<file path="src/rtl/clock_pkg.sv">
// Shared types and constants for the clock user-interface sequencer.
package clock_pkg;

  typedef enum logic [2:0] {
    RUN   = 3'd0,
    T_HR  = 3'd1,
    T_MIN = 3'd2,
    A_HR  = 3'd3,
    A_MIN = 3'd4
  } mode_t;

  localparam logic [4:0] IDLE_TIMEOUT  = 5'd31;
  localparam logic [3:0] REPEAT_DELAY  = 4'd8;
  localparam logic [3:0] REPEAT_PERIOD = 4'd2;

  function automatic logic is_edit(mode_t m);
    return (m == T_HR) || (m == T_MIN) || (m == A_HR) || (m == A_MIN);
  endfunction

  function automatic logic is_time_edit(mode_t m);
    return (m == T_HR) || (m == T_MIN);
  endfunction

endpackage

</file>
<file path="src/rtl/btn_sync_edge.sv">
// Two-flop synchronizer plus registered rising-edge detector for one push-button.
module btn_sync_edge (
  input  logic clk,
  input  logic rst,
  input  logic btn,
  output logic level,
  output logic press
);

  logic meta_p0, sync_p1, prev_p2;
  logic vld_p0, vld_p1, vld_p2;

  // vld_pN marks stages holding real samples, so a button held through
  // reset release never looks like a fresh 0->1 edge.
  always_ff @(posedge clk) begin
    if (rst) begin
      meta_p0 <= 1'b0;
      sync_p1 <= 1'b0;
      prev_p2 <= 1'b0;
      vld_p0  <= 1'b0;
      vld_p1  <= 1'b0;
      vld_p2  <= 1'b0;
      press   <= 1'b0;
    end else begin
      meta_p0 <= btn;
      vld_p0  <= 1'b1;
      sync_p1 <= meta_p0;
      vld_p1  <= vld_p0;
      prev_p2 <= sync_p1;
      vld_p2  <= vld_p1;
      press   <= sync_p1 & ~prev_p2 & vld_p2;
    end
  end

  assign level = sync_p1;

endmodule

</file>
<file path="src/rtl/clock_mode_ctrl.sv">
// Mode sequencer for the digital clock: buttons in, edit strobes/LEDs/mute out.
// Optional hold-to-repeat on the inc button is built when CLOCK_AUTO_REPEAT_EN is defined.
module clock_mode_ctrl
  import clock_pkg::*;
(
  input  logic       clk,
  input  logic       rst,
  input  logic       tick,
  input  logic       btn_mode,
  input  logic       btn_sel,
  input  logic       btn_inc,
  input  logic       alarm_ring,
  output logic       inc_time_hr,
  output logic       inc_time_min,
  output logic       inc_alarm_hr,
  output logic       inc_alarm_min,
  output logic       clr_time_sec,
  output logic [2:0] mode,
  output logic       LED_hr,
  output logic       LED_min,
  output logic       LED_alarm,
  output logic       alarm_mute
);

  logic       lvl_mode, lvl_sel, lvl_inc;
  logic       prs_mode, prs_sel, prs_inc;
  logic       any_press, edit, repeat_stb;
  logic       unused_lvl;
  mode_t      state, state_nxt;
  logic [4:0] idle_cnt, idle_nxt;
  logic [3:0] inc_nxt;
  logic [2:0] led_nxt;
  logic       clr_nxt, mute_set, mute_nxt;

  btn_sync_edge u_mode (.clk(clk), .rst(rst), .btn(btn_mode), .level(lvl_mode), .press(prs_mode));
  btn_sync_edge u_sel  (.clk(clk), .rst(rst), .btn(btn_sel),  .level(lvl_sel),  .press(prs_sel));
  btn_sync_edge u_inc  (.clk(clk), .rst(rst), .btn(btn_inc),  .level(lvl_inc),  .press(prs_inc));

  assign unused_lvl = lvl_mode ^ lvl_sel ^ lvl_inc;
  assign any_press  = prs_mode | prs_sel | prs_inc;
  assign edit       = is_edit(state);
  assign mode       = state;

`ifdef CLOCK_AUTO_REPEAT_EN
  logic [3:0] hold_cnt, hold_nxt;

  // Past the top the counter steps back by one period so its phase is kept.
  always_comb begin
    hold_nxt   = hold_cnt;
    repeat_stb = 1'b0;
    if (!edit || !lvl_inc || prs_mode || prs_sel) begin
      hold_nxt = '0;
    end else if (tick) begin
      hold_nxt   = (hold_cnt == 4'hF) ? (4'hF - REPEAT_PERIOD + 4'd1) : (hold_cnt + 4'd1);
      repeat_stb = (hold_nxt >= REPEAT_DELAY) &&
                   (((hold_nxt - REPEAT_DELAY) % REPEAT_PERIOD) == 4'd0);
    end
  end

  always_ff @(posedge clk) begin
    if (rst) hold_cnt <= '0;
    else     hold_cnt <= hold_nxt;
  end
`else
  assign repeat_stb = 1'b0;
`endif

  always_ff @(posedge clk) begin
    if (rst) begin
      state         <= RUN;
      idle_cnt      <= '0;
      inc_time_hr   <= 1'b0;
      inc_time_min  <= 1'b0;
      inc_alarm_hr  <= 1'b0;
      inc_alarm_min <= 1'b0;
      clr_time_sec  <= 1'b0;
      LED_hr        <= 1'b0;
      LED_min       <= 1'b0;
      LED_alarm     <= 1'b0;
      alarm_mute    <= 1'b0;
    end else begin
      state         <= state_nxt;
      idle_cnt      <= idle_nxt;
      {inc_time_hr, inc_time_min, inc_alarm_hr, inc_alarm_min} <= inc_nxt;
      clr_time_sec  <= clr_nxt;
      {LED_hr, LED_min, LED_alarm} <= led_nxt;
      alarm_mute    <= mute_nxt;
    end
  end

  // Press priority mode > sel > inc; a timeout only fires on an otherwise quiet tick.
  always_comb begin
    state_nxt = state;
    case (state)
      RUN:         if (prs_mode) state_nxt = T_HR;
      T_HR, T_MIN: begin
        if (prs_mode)     state_nxt = A_HR;
        else if (prs_sel) state_nxt = (state == T_HR) ? T_MIN : T_HR;
      end
      A_HR, A_MIN: begin
        if (prs_mode)     state_nxt = RUN;
        else if (prs_sel) state_nxt = (state == A_HR) ? A_MIN : A_HR;
      end
      default:     state_nxt = RUN;
    endcase
    if (edit && !any_press && !repeat_stb && tick && (idle_cnt == IDLE_TIMEOUT))
      state_nxt = RUN;
  end

  always_comb begin
    if (!edit || any_press || repeat_stb) idle_nxt = '0;
    else if (tick)                        idle_nxt = (idle_cnt == IDLE_TIMEOUT) ? 5'd0 : (idle_cnt + 5'd1);
    else                                  idle_nxt = idle_cnt;
  end

  always_comb begin
    inc_nxt = '0;
    if (edit && !prs_mode && !prs_sel && (prs_inc || repeat_stb)) begin
      case (state)
        T_HR:    inc_nxt = 4'b1000;
        T_MIN:   inc_nxt = 4'b0100;
        A_HR:    inc_nxt = 4'b0010;
        A_MIN:   inc_nxt = 4'b0001;
        default: inc_nxt = 4'b0000;
      endcase
    end
    clr_nxt  = is_time_edit(state) && ((state_nxt == A_HR) || (state_nxt == RUN));
    mute_set = (state == RUN) && prs_sel && !prs_mode && alarm_ring;
    mute_nxt = alarm_ring && (alarm_mute || mute_set);
    led_nxt  = {(state_nxt == T_HR)  || (state_nxt == A_HR),
                (state_nxt == T_MIN) || (state_nxt == A_MIN),
                (state_nxt == A_HR)  || (state_nxt == A_MIN)};
  end

endmodule
</file>
<file path="config.mk">
export PLATFORM = asap7
export DESIGN_NAME = clock_mode_ctrl
export DESIGN_NICKNAME = d
export VERILOG_FILES = /design/src/rtl/clock_pkg.sv /design/src/rtl/btn_sync_edge.sv /design/src/rtl/clock_mode_ctrl.sv
export SDC_FILE = /design/constraint.sdc
export NUM_CORES = 1
export LEC_CHECK = 0
export BUFFER_PORTS_ARGS = -buffer_cell BUFx3_ASAP7_75t_R
export CAP_MARGIN = 20
export CORE_UTILIZATION = 41
export CORNER = BC
export DETAILED_ROUTE_END_ITERATION = 10
export GPL_TIMING_DRIVEN = 0
export PLACE_DENSITY = 0.64
export SETUP_SLACK_MARGIN = 10.0
export SLEW_MARGIN = 20
export SYNTH_ARGS = -nofsm -noshare
export SYNTH_HDL_FRONTEND = slang
export SYNTH_SLANG_ARGS = --single-unit
</file>
<file path="constraint.sdc">
# times in ps, capacitances in fF
create_clock -name clk -period 440 [get_ports clk]
set_clock_uncertainty 15 [all_clocks]
set_input_delay 88 -clock clk [delete_from_list [all_inputs] [get_ports clk]]
set_output_delay 88 -clock clk [all_outputs]
set_load 1 [all_outputs]
</file>
==> summary.md, run 1 <==
| Metric | Value |
|---|---|
| Cts repair resizes | 0 |
| CP required | 337 ps |
| Hold Path Class | reg2reg |
| M3 Usage GRT | 0.0830 |
| DP Area | 21.3 sq um |
| Flop2flop setup slack | 269 ps |
| Overflow after GRT | 0 |
| Synthesized instance count | 128 |
| WS Path Type | reg2out |
| Tcrit/Tclk final | 0.554 |
| Synthesized Nets | 135 |
| Leak | 14.4 nW |
| Fmax | 4100 MHz |
| M4 Usage GRT | 0.0308 |
| Clock Latency Late Sink | 36 ps |
| Layer with the highest usage | M2 |
| Vias | 1043 |
| Startpoint types | flop |
| Total CTS buffers | 5 |
| DRT Wirelength | 235 um |
| TritonCTS clock tree | done |
| Clock-pin transition on the worst setup and hold timing paths | 22 ps |
| Setup violations, final | 0 |
| Vias in the first global route | 1008 |
| Synthesized-area fraction occupied by adder cells | 0 |
| Antenna cell count | 0 |
| Placement row count | 24 |
| I/O Pins | 19 |
| Starting Density | 0.425 |
| Syn Std Cell Area | 18.3 sq um |
| Non-Filler Instances | 202 |
| Residual DRC count | 0 |
| Max rail drop VDD | 1.44 mV |
| Critical path endpoint category | primary output |
| Final non-filler cell area | 22.0 sq um |
| Fraction of layout cells with a size suffix above 1 | 0.409 |
| Critical path's top delay family | buffers and inverters |
| Max reg flops | 5 |
| Synth warn | 1 |
| Placed cell count | 194 |
| Critical Path AT | 141 ps |
| Layout area overhead | 20.6% |
| Largest net degree at the start of global routing | 11 |
| # Max-Cap Violations | 0 |
| Post-synth top area share | 0.494 |
| Yosys reg bits | 31 |
| ANT nets after route | 0 |
| Clk sinks | 31 |
| Unrepaired setup endpoints after global routing | no |
| Syn_area_per_cell | 0.143 sq um |
| Fin crit period | 244 ps |
| Die Wd | 8.68 um |
| Vias per inst | 5.16 |
| Die area | 75.3 sq um |
| Core area | 43.0 sq um |
| Port Buffers | 18 |
| Die Span Y | 8.68 um |
| R2r worst-path depth | 5 |
| Status | finished clean |
| Area contributors post-synth | DFFHQNx1 49%, NOR2x1 7.2%, AND3x1 6.2% |
| CP Depth | 4 |
| Count of final hold-check violations | 0 |
| Setup bufs post-CTS | 0 |
| Reg with most FFs | idle_cnt |
| Largest family of logic cells by synthesized area | simple AND/OR/NAND/NOR gates |
| WL/cell | 1.16 um |
| Compound-Gate Fraction of Synth Area | 0.112 |
| P per Cell Area | 8540 mW/mm^2 |
| Global-route M2 utilization | 0.0836 |
| H-tree levels | 2 |
| CP Buf/Inv Count | 4 |
| DR iter-0 viols | 19 |
| Worst Tran Pin Value | 41.7 ps |
| Gpl congestion | 0.496 |
| Seq/Total Area, Yosys | 0.494 |
| Crit path cell chain | BUFx6f > INVx1 > BUFx2 > BUFx3 |
| Unique masters post-synth | 26 |
| First-pass GRT wire length | 420 um |
| Slowest cell on the critical path | DFFHQNx1 |
| XOR/XNOR share of the synthesized area | 0.0542 |
| Pre-antenna DRT Iters | 2 |
| Gr usage total | 0.0438 |
| Simple-Gate Fraction of Synth Area | 0.252 |
| Root buffer cell | BUFx2 |
| Nets | 160 |
| DP HPWL | 189 um |
| Relative slew slack | 0.870 |
| Dominant cell type by area after synthesis | DFFHQNx1 |
| Max Slew Vio Count | 0 |
| Maximum buffer depth of the clock tree | 2 |
| Total power | 0.188 mW |
| Worst-path fanout max | 8 |
| CP max stage delay | 40 ps |
| Setup TNS Final | 0 ps |
| Cts-stage hold buffer count | 0 |
| Worst Hold Depth | 1 |
-- worst reg2reg max path, stage delays in order (launching register included) --
cell and delay [ps]:
DFFHQNx1 42, BUFx6f 18, AND2x4 20, XNOR2x1 20
OA31x2 30, OA211x2 21
-- cell usage in the layout (no fill, tap or decap), types with 2 or more instances in the layout --
cell and count:
OA211x2 3, AND2x2 11, OR3x1 2, OR5x1 2, OAI21x1 2, BUFx2 8
AND3x1 13, INVx1 16, AO22x1 3, XOR2x2 3, INVx2 2, BUFx4f 2
XNOR2x1 2, OA21x2 7, BUFx6f 3, NOR2x1 15, BUFx3 18, DFFHQNx1 31
-- cells by family (layout without fill, tap and decap cells) --
logic type / after synthesis / in the layout
simple gates: 49 / 49
buf+inv: 25 / 51
compound gates: 17 / 17
xor+xnor: 6 / 6
flops: 31 / 31
-- cell type report --
type	instances	area, sq um
Sequential cell	31	9.04
Clock inverter	1	0.0729
Tap cell	48	1.40
Timing Repair Buffer	18	1.57
Inverter	18	0.816
Fill cell	231	21.0
Clock buffer	7	0.714
Multi-Input combinational cell	72	7.65
Buffer	7	0.773
-- stage by stage --
step                      setup WS, ps  hold WS [ps]  utilization
after detailed placement           212          16.2        0.494
after global placement             211          15.2        0.494
after CTS                          195          16.5        0.512
after floorplan                    230          14.9            -
after global routing               190          17.0        0.512
final                              196          16.5        0.512
-- path summary, 6_finish.rpt --
path / start / endpoint
setup / recovery: mode[0] / mode[0]
hold / removal: u_sel.meta_p0 / u_sel.level
setup reg to reg: mode[0] / mode[2]
hold reg to reg: u_sel.meta_p0 / u_sel.level
-- synth_stat cells --
cell type	count
NOR3x1	1
XOR2x2	3
AND5x1	1
NAND3x1	1
AND2x2	11
BUFx4f	1
OR5x1	2
NAND2x1	1
BUFx6f	3
NOR2x1	15
AND3x1	13
OA31x2	1
OR3x1	2
DFFHQNx1	31
OA211x2	3
AO221x1	1
XNOR2x2	1
BUFx2	3
AND4x2	1
OAI21x1	2
AND2x4	1
INVx1	16
OA21x2	7
INVx2	2
XNOR2x1	2
AO22x1	3
-- power breakdown --
group          internal, mW  switching (mW)  total [mW]
Clock                0.0372          0.0366      0.0738
Combinational       0.00359         0.00335     0.00695
Sequential            0.107        0.000735       0.108
-- per-layer routing --
layer	vias to the layer above	wire length, um
M5	0	5
M1	460	-
M3	47	109
M4	9	27
M7	-	0
M6	0	0
M2	527	93
Note: power is estimated with default switching activity, not from simulation.
==> inputs of run 2 (changes only) <==
--- a/config.mk
+++ b/config.mk
@@ -5,13 +5,14 @@
 export SDC_FILE = /design/constraint.sdc
 export NUM_CORES = 1
 export LEC_CHECK = 0
+export ABC_AREA = 1
 export BUFFER_PORTS_ARGS = -buffer_cell BUFx3_ASAP7_75t_R
 export CAP_MARGIN = 20
 export CORE_UTILIZATION = 41
 export CORNER = BC
 export DETAILED_ROUTE_END_ITERATION = 10
 export GPL_TIMING_DRIVEN = 0
-export PLACE_DENSITY = 0.64
+export PLACE_DENSITY = 0.63
 export SETUP_SLACK_MARGIN = 10.0
 export SLEW_MARGIN = 20
 export SYNTH_ARGS = -nofsm -noshare
==> constraint.sdc (replaced) <==
# times in ps, capacitances in fF
create_clock -name clk -period 260 [get_ports clk]
set_clock_uncertainty 15 [all_clocks]
set_input_delay 52 -clock clk [delete_from_list [all_inputs] [get_ports clk]]
set_output_delay 52 -clock clk [all_outputs]
set_load 1 [all_outputs]
==> run 2 against run 1 <==
Compared with the run above: clock power grew 72%; synthesized cell count grew 9.4%; total power grew 70%; hold slack lost 9.4 ps; combinational power grew 55%; final cell count grew 6.9%; non-clock buffer count shrank 1; synthesized area grew 7.3%; count of clock-buffer cells in the layout is the same.
==> summary.md, run 2 <==
| Metric | Value |
|---|---|
| Combinational share of power | 0.034 |
| Unique masters post-synth | 26 |
| Crit path cell chain | BUFx6f > INVx11 > BUFx2 > BUFx3 |
| WL/cell | 1.17 um |
| Commonest register cell after synthesis | DFFHQNx1 |
| Largest net degree at the start of global routing | 11 |
| Worst Tran Pin Value | 53.0 ps |
| Gr usage total | 0.0456 |
| Max reg flops | 5 |
| Critical path endpoint category | primary output |
| Reg2reg start | mode[2] |
| Reg with most FFs | idle_cnt |
| P per Cell Area | 13600 mW/mm^2 |
| I/O Pins | 19 |
| Die area | 79.5 sq um |
| Tcrit/Tclk final | 0.773 |
| Fmax | 4980 MHz |
| R2r worst-path depth | 8 |
| Clock Latency Late Sink | 37 ps |
| NetSw | 0.0707 mW |
| Setup TNS Final | 0 ps |
| Core area | 46.3 sq um |
| ANT nets after route | 0 |
| WS Path Type | reg2out |
| Worst Hold Depth | 2 |
| TritonCTS clock tree | done |
| Dominant cell type by area after synthesis | DFFHQNx1 |
| Worst-path fanout max | 10 |
| Root buffer cell | BUFx2 |
| # Max-Cap Violations | 0 |
| H-tree levels | 2 |
| Max Slew Vio Count | 0 |
| Synth warn | 1 |
| Status | finished clean |
| Pre-antenna DRT Iters | 2 |
| Layout area overhead | 19.5% |
| Non-Filler Instances | 216 |
| Vias in the first global route | 1108 |
| Placed cell count | 208 |
| Post-synth top area share | 0.461 |
| DRT Wirelength | 253 um |
| CP required | 193 ps |
| XOR/XNOR share of the synthesized area | 0 |
| Most frequent cell after synthesis | DFFHQNx1 |
| First-pass GRT wire length | 450 um |
| Switch share | 0.221 |
| Synthesized-area fraction occupied by adder cells | 0 |
| Fin crit period | 201 ps |
| Flop2flop setup slack | 67 ps |
| Fraction of layout cells with a size suffix above 1 | 0.331 |
| Vias | 1073 |
| Setup bufs post-CTS | 0 |
| DR iter-0 viols | 16 |
| Residual DRC count | 0 |
| Most frequent cells in the layout | 31 x DFFHQNx1, 18 x BUFx3, 17 x NOR2x1, 16 x INVx1, 16 x NAND2x1 |
| Power Internal | 0.249 mW |
| Startpoint types | flop |
| Slowest cell on the critical path | DFFHQNx1 |
| Hold path startpoint | rst |
| Clk pwr share | 0.397 |
| Nets | 172 |
| Vias per inst | 4.97 |
| Unrepaired setup endpoints after global routing | no |
| Yosys reg bits | 31 |
| Compound-Gate Fraction of Synth Area | 0.0952 |
| Hold Path Class | in2reg |
| Seq/Total Area, Yosys | 0.461 |
| Syn Std Cell Area | 19.6 sq um |
| Critical Path AT | 134 ps |
| DP HPWL | 203 um |
| Placement row count | 25 |
| Die Wd | 8.92 um |
| Max rail drop VDD | 2.94 mV |
| Total power | 0.319 mW |
| Area contributors post-synth | DFFHQNx1 46%, NOR2x1 7.6%, NAND2x1 7.1% |
| Sequential Power Share | 0.570 |
| Die Span Y | 8.92 um |
| Largest family of logic cells by synthesized area | simple AND/OR/NAND/NOR gates |
| Starting Density | 0.424 |
| Syn_area_per_cell | 0.140 sq um |
| Commonest cells post-synth | 31 x DFFHQNx1, 17 x NOR2x1, 16 x INVx1, 16 x NAND2x1, 9 x AND3x1 |
| FFs w/ async S/R, synth | 0 |
| Antenna cell count | 0 |
| Cts-stage hold buffer count | 0 |
| Count of final hold-check violations | 0 |
| Overflow after GRT | 0 |
| Synthesized Nets | 147 |
| Gpl congestion | 0.495 |
| Worst r2r dst | LED_min |
| Worst slack, placed | 50.4 ps |
| Total CTS buffers | 5 |
| Hold Path End | u_mode.prev_p2 |
| Synthesized instance count | 140 |
| Maximum buffer depth of the clock tree | 2 |
| Relative slew slack | 0.834 |
| Clk sinks | 31 |
| Cts repair resizes | 0 |
| Simple-Gate Fraction of Synth Area | 0.342 |
| Port Buffers | 18 |
| Setup violations, final | 0 |
| CP max stage delay | 41 ps |
| Commonest non-fill, non-tap cell in the layout | DFFHQNx1 |
| Clock-pin transition on the worst setup and hold timing paths | 22 ps |
| Setup ws final | 59.0 ps |
| Leak | 15.5 nW |
==> run 2: changes by cell type after synthesis, moves of 4 or more <==
| cell | before | now |
|---|---|---|
| NAND2x1 | 1 | 16 |
| AOI21x1 | 0 | 7 |
| OA21x2 | 7 | 2 |
| AND3x1 | 13 | 9 |
| NAND3x1 | 1 | 5 |
==> run 2: metal layers <==
layer  GRT usage  wire (um)  share of wire  vias to the layer above
M4        0.0273         21          0.083                       11
M7             0          0              0                        -
M1             -          -              -                      483
M5        0.0203          8          0.032                        0
M2        0.0872         97           0.38                      549
M6             0          0              0                        0
M3        0.0885        125           0.49                       30
==> run 2: cell type report <==
type | instances | area, sq um
fillers | 248 | 22.9
multi-input cells | 82 | 8.57
plain buffers | 6 | 0.846
clock inverters | 1 | 0.0729
flip-flops and latches | 31 | 9.04
repair buffers | 18 | 1.57
clock buffers | 7 | 0.714
inverters | 21 | 1.15
well taps | 50 | 1.46
==> run 2: logic make-up after synthesis <==
| family | count (synthesis) |
|---|---|
| DFF | 31 |
| and+or+nand+nor | 66 |
| buffers and inverters | 27 |
| AOI/OAI and AO/OA | 16 |
==> run 2: worst max-delay path by stage <==
stage	startpoint	to	slack (ps)	cells after the start
global placement	tick	clr_time_sec	53	9
global route	mode[0]	mode[0]	54	4
CTS	mode[0]	mode[0]	59	4
detailed placement	tick	clr_time_sec	50	9
floorplan	tick	clr_time_sec	71	8
finish	mode[0]	mode[0]	59	4
==> run 2: metrics by stage <==
step           utilization  instance area [sq um]  hold slack [ps]
6_report             0.506                   23.4             7.14
3_3_place_gp         0.489                   22.6             15.2
2_1_floorplan            -                   19.6             14.9
3_5_place_dp         0.489                   22.6             15.4
4_1_cts              0.506                   23.4             5.85
5_1_grt              0.506                   23.4             5.00
==> run 2: critical path, delay by kind of cell, from the launching register on <==
| kind | cells | cell delay (ps) |
|---|---|---|
| buf+inv | 4 | 53 |
| flops | 1 | 41 |
==> run 2: power by group through the flow <==
stage	registers, mW	logic (mW)	clock network, mW
6_report	0.182	0.0108	0.127
5_1_grt	0.182	0.0113	0.134
4_1_cts	0.182	0.0109	0.129
3_5_place_dp	0.189	0.0109	0
3_3_place_gp	0.189	0.0107	0
2_1_floorplan	0.189	0.00694	0
==> inputs of run 3 (changes only) <==
==> constraint.sdc (replaced) <==
# times in ps, capacitances in fF
create_clock -name clk -period 190 [get_ports clk]
set_clock_uncertainty 15 [all_clocks]
set_input_delay 38 -clock clk [delete_from_list [all_inputs] [get_ports clk]]
set_output_delay 38 -clock clk [all_outputs]
set_load 1 [all_outputs]
==> run 3 against run 2 <==
Compared with the run above: sequential power up 37%; global-route usage about the same; count of clock-buffer cells in the layout down 1; register-to-register slack worse by 66 ps; combinational power up 60%; routed wire length up 1.6%; largest cell class unchanged; sequential cell count unchanged; critical path type is now reg2reg; worst setup slack worse by 58 ps; hold slack worse by 4.1 ps; non-clock buffer count up 16; highest routed layer unchanged.
==> summary.md, run 3 (same netlist as run 2, synthesis figures left out) <==
| Metric | Value |
|---|---|
| WL/cell | 1.11 um |
| Root buffer cell | BUFx2 |
| Placement row count | 25 |
| Setup ws final | 1.20 ps |
| Vias per inst | 4.82 |
| Hold Path End | u_mode.prev_p2 |
| Leak | 17.8 nW |
| Largest net degree at the start of global routing | 12 |
| DRT Wirelength | 257 um |
| R2r worst-path depth | 9 |
| Clock Latency Late Sink | 38 ps |
| Max Slew Vio Count | 0 |
| H-tree levels | 2 |
| Critical path endpoint category | flop |
| Flop2flop setup slack | 1 ps |
| Count of final hold-check violations | 0 |
| Worst Tran Pin Value | 50.6 ps |
| P per Cell Area | 18700 mW/mm^2 |
| Max reg flops | 5 |
| CP required | 204 ps |
| ANT nets after route | 0 |
| Layout area overhead | 28.0% |
| Gpl congestion | 0.493 |
| WS Path Type | reg2reg |
| Pre-antenna DRT Iters | 3 |
| Worst r2r dst | clr_time_sec |
| Reg with most FFs | idle_cnt |
| Tcrit/Tclk final | 0.994 |
| Clock-pin transition on the worst setup and hold timing paths | 24 ps |
| Antenna cell count | 0 |
| Starting Density | 0.424 |
| # Max-Cap Violations | 0 |
| M4 Usage GRT | 0.0247 |
| Port Buffers | 18 |
| Global-route M2 utilization | 0.0842 |
| Setup violations, final | 0 |
| Overflow after GRT | 0 |
| M3 Usage GRT | 0.0933 |
| Core area | 46.3 sq um |
| Die Wd | 8.92 um |
| Die area | 79.5 sq um |
| Critical Path AT | 203 ps |
| DP HPWL | 200 um |
| Fin crit period | 189 ps |
| Residual DRC count | 0 |
| Commonest non-fill, non-tap cell in the layout | DFFHQNx1 |
| Placed cell count | 208 |
| Status | finished clean |
| Total CTS buffers | 5 |
| Fmax | 5300 MHz |
| Startpoint types | flop |
| Reg2reg start | mode[2] |
| First-pass GRT wire length | 453 um |
| Unrepaired setup endpoints after global routing | yes |
| Worst-path fanout max | 7 |
| Vias | 1118 |
| Relative slew slack | 0.842 |
| Non-Filler Instances | 232 |
| DR iter-0 viols | 4 |
| Layer with the highest usage | M3 |
| Nets | 188 |
| Maximum buffer depth of the clock tree | 2 |
| Worst Hold Depth | 3 |
| TritonCTS clock tree | done |
| Hold path startpoint | rst |
| Die Span Y | 8.92 um |
| Max rail drop VDD | 3.96 mV |
| Gr usage total | 0.0455 |
| Most frequent cells in the layout | 31 x DFFHQNx1, 27 x BUFx3, 17 x NOR2x1, 16 x INVx1, 15 x NAND2x1 |
| Clk sinks | 31 |
| I/O Pins | 19 |
| Hold Path Class | in2reg |
| Vias in the first global route | 1182 |
| Worst slack, placed | -6.59 ps |
| Fraction of layout cells with a size suffix above 1 | 0.396 |
==> run 3: final cells by class <==
cell class                      instances  area, sq um
Clock inverter                          2        0.146
Buffer                                  6        0.889
Inverter                               21         1.18
Tap cell                               50         1.46
Multi-Input combinational cell         82         8.63
Timing Repair Buffer                   34         2.95
Fill cell                             250         21.2
Clock buffer                            6        0.802
Sequential cell                        31         9.04
==> run 3: critical path, cell delays in order (launching register included) <==
cell and delay [ps]:
DFFHQNx1 40, BUFx12 22, NAND2x2 14, NOR2x2 11, INVx2 7, AND3x4 22
NAND2x2 14, NAND2x2 13, NAND2x1 8, AOI21x1 9
==> run 3: timing repair <==
item	4_1_cts	5_1_grt
pin swaps	3	7
setup buffers	7	3
endpoints found under the hold margin	6	0
hold buffers	5	0
endpoints found under the setup margin	5	15
gates cloned	0	1
gates resized for setup	3	2
==> run 3: worst max path at each step <==
stage	to	cells after the start	slack [ps]	startpoint
2_1_floorplan	clr_time_sec	7	9	idle_cnt[0]
3_3_place_gp	clr_time_sec	9	-4	tick
3_5_place_dp	clr_time_sec	9	-7	tick
4_1_cts	LED_min	8	0.7	mode[2]
5_1_grt	clr_time_sec	9	-6	mode[2]
6_report	clr_time_sec	9	1	mode[2]
==> run 3: metrics by stage <==
stage / hold WS [ps] / TNS (ps) / instance area [sq um] / utilization / total power, mW
2_1_floorplan: 14.9 / 0 / 19.6 / - / 0.268
3_3_place_gp: 15.1 / -4.24 / 22.7 / 0.490 / 0.274
3_5_place_dp: 15.6 / -7.77 / 22.7 / 0.490 / 0.274
4_1_cts: 2.10 / 0 / 24.7 / 0.534 / 0.474
5_1_grt: 1.37 / -10.8 / 25.1 / 0.542 / 0.483
6_report: 3.06 / 0 / 25.1 / 0.542 / 0.470
==> run 3: report_power, final <==
| part | internal (mW) | switching (mW) | total, mW |
|---|---|---|---|
| combinational | 0.00878 | 0.00850 | 0.0173 |
| sequential | 0.247 | 0.00167 | 0.249 |
| clock | 0.111 | 0.0933 | 0.204 |
==> run 3: layer usage <==
metal / wire length [um] / part of all wire
M5: 8 / 0.031
M7: 0 / 0
M6: 0 / 0
M2: 103 / 0.40
M4: 18 / 0.070
M3: 127 / 0.49
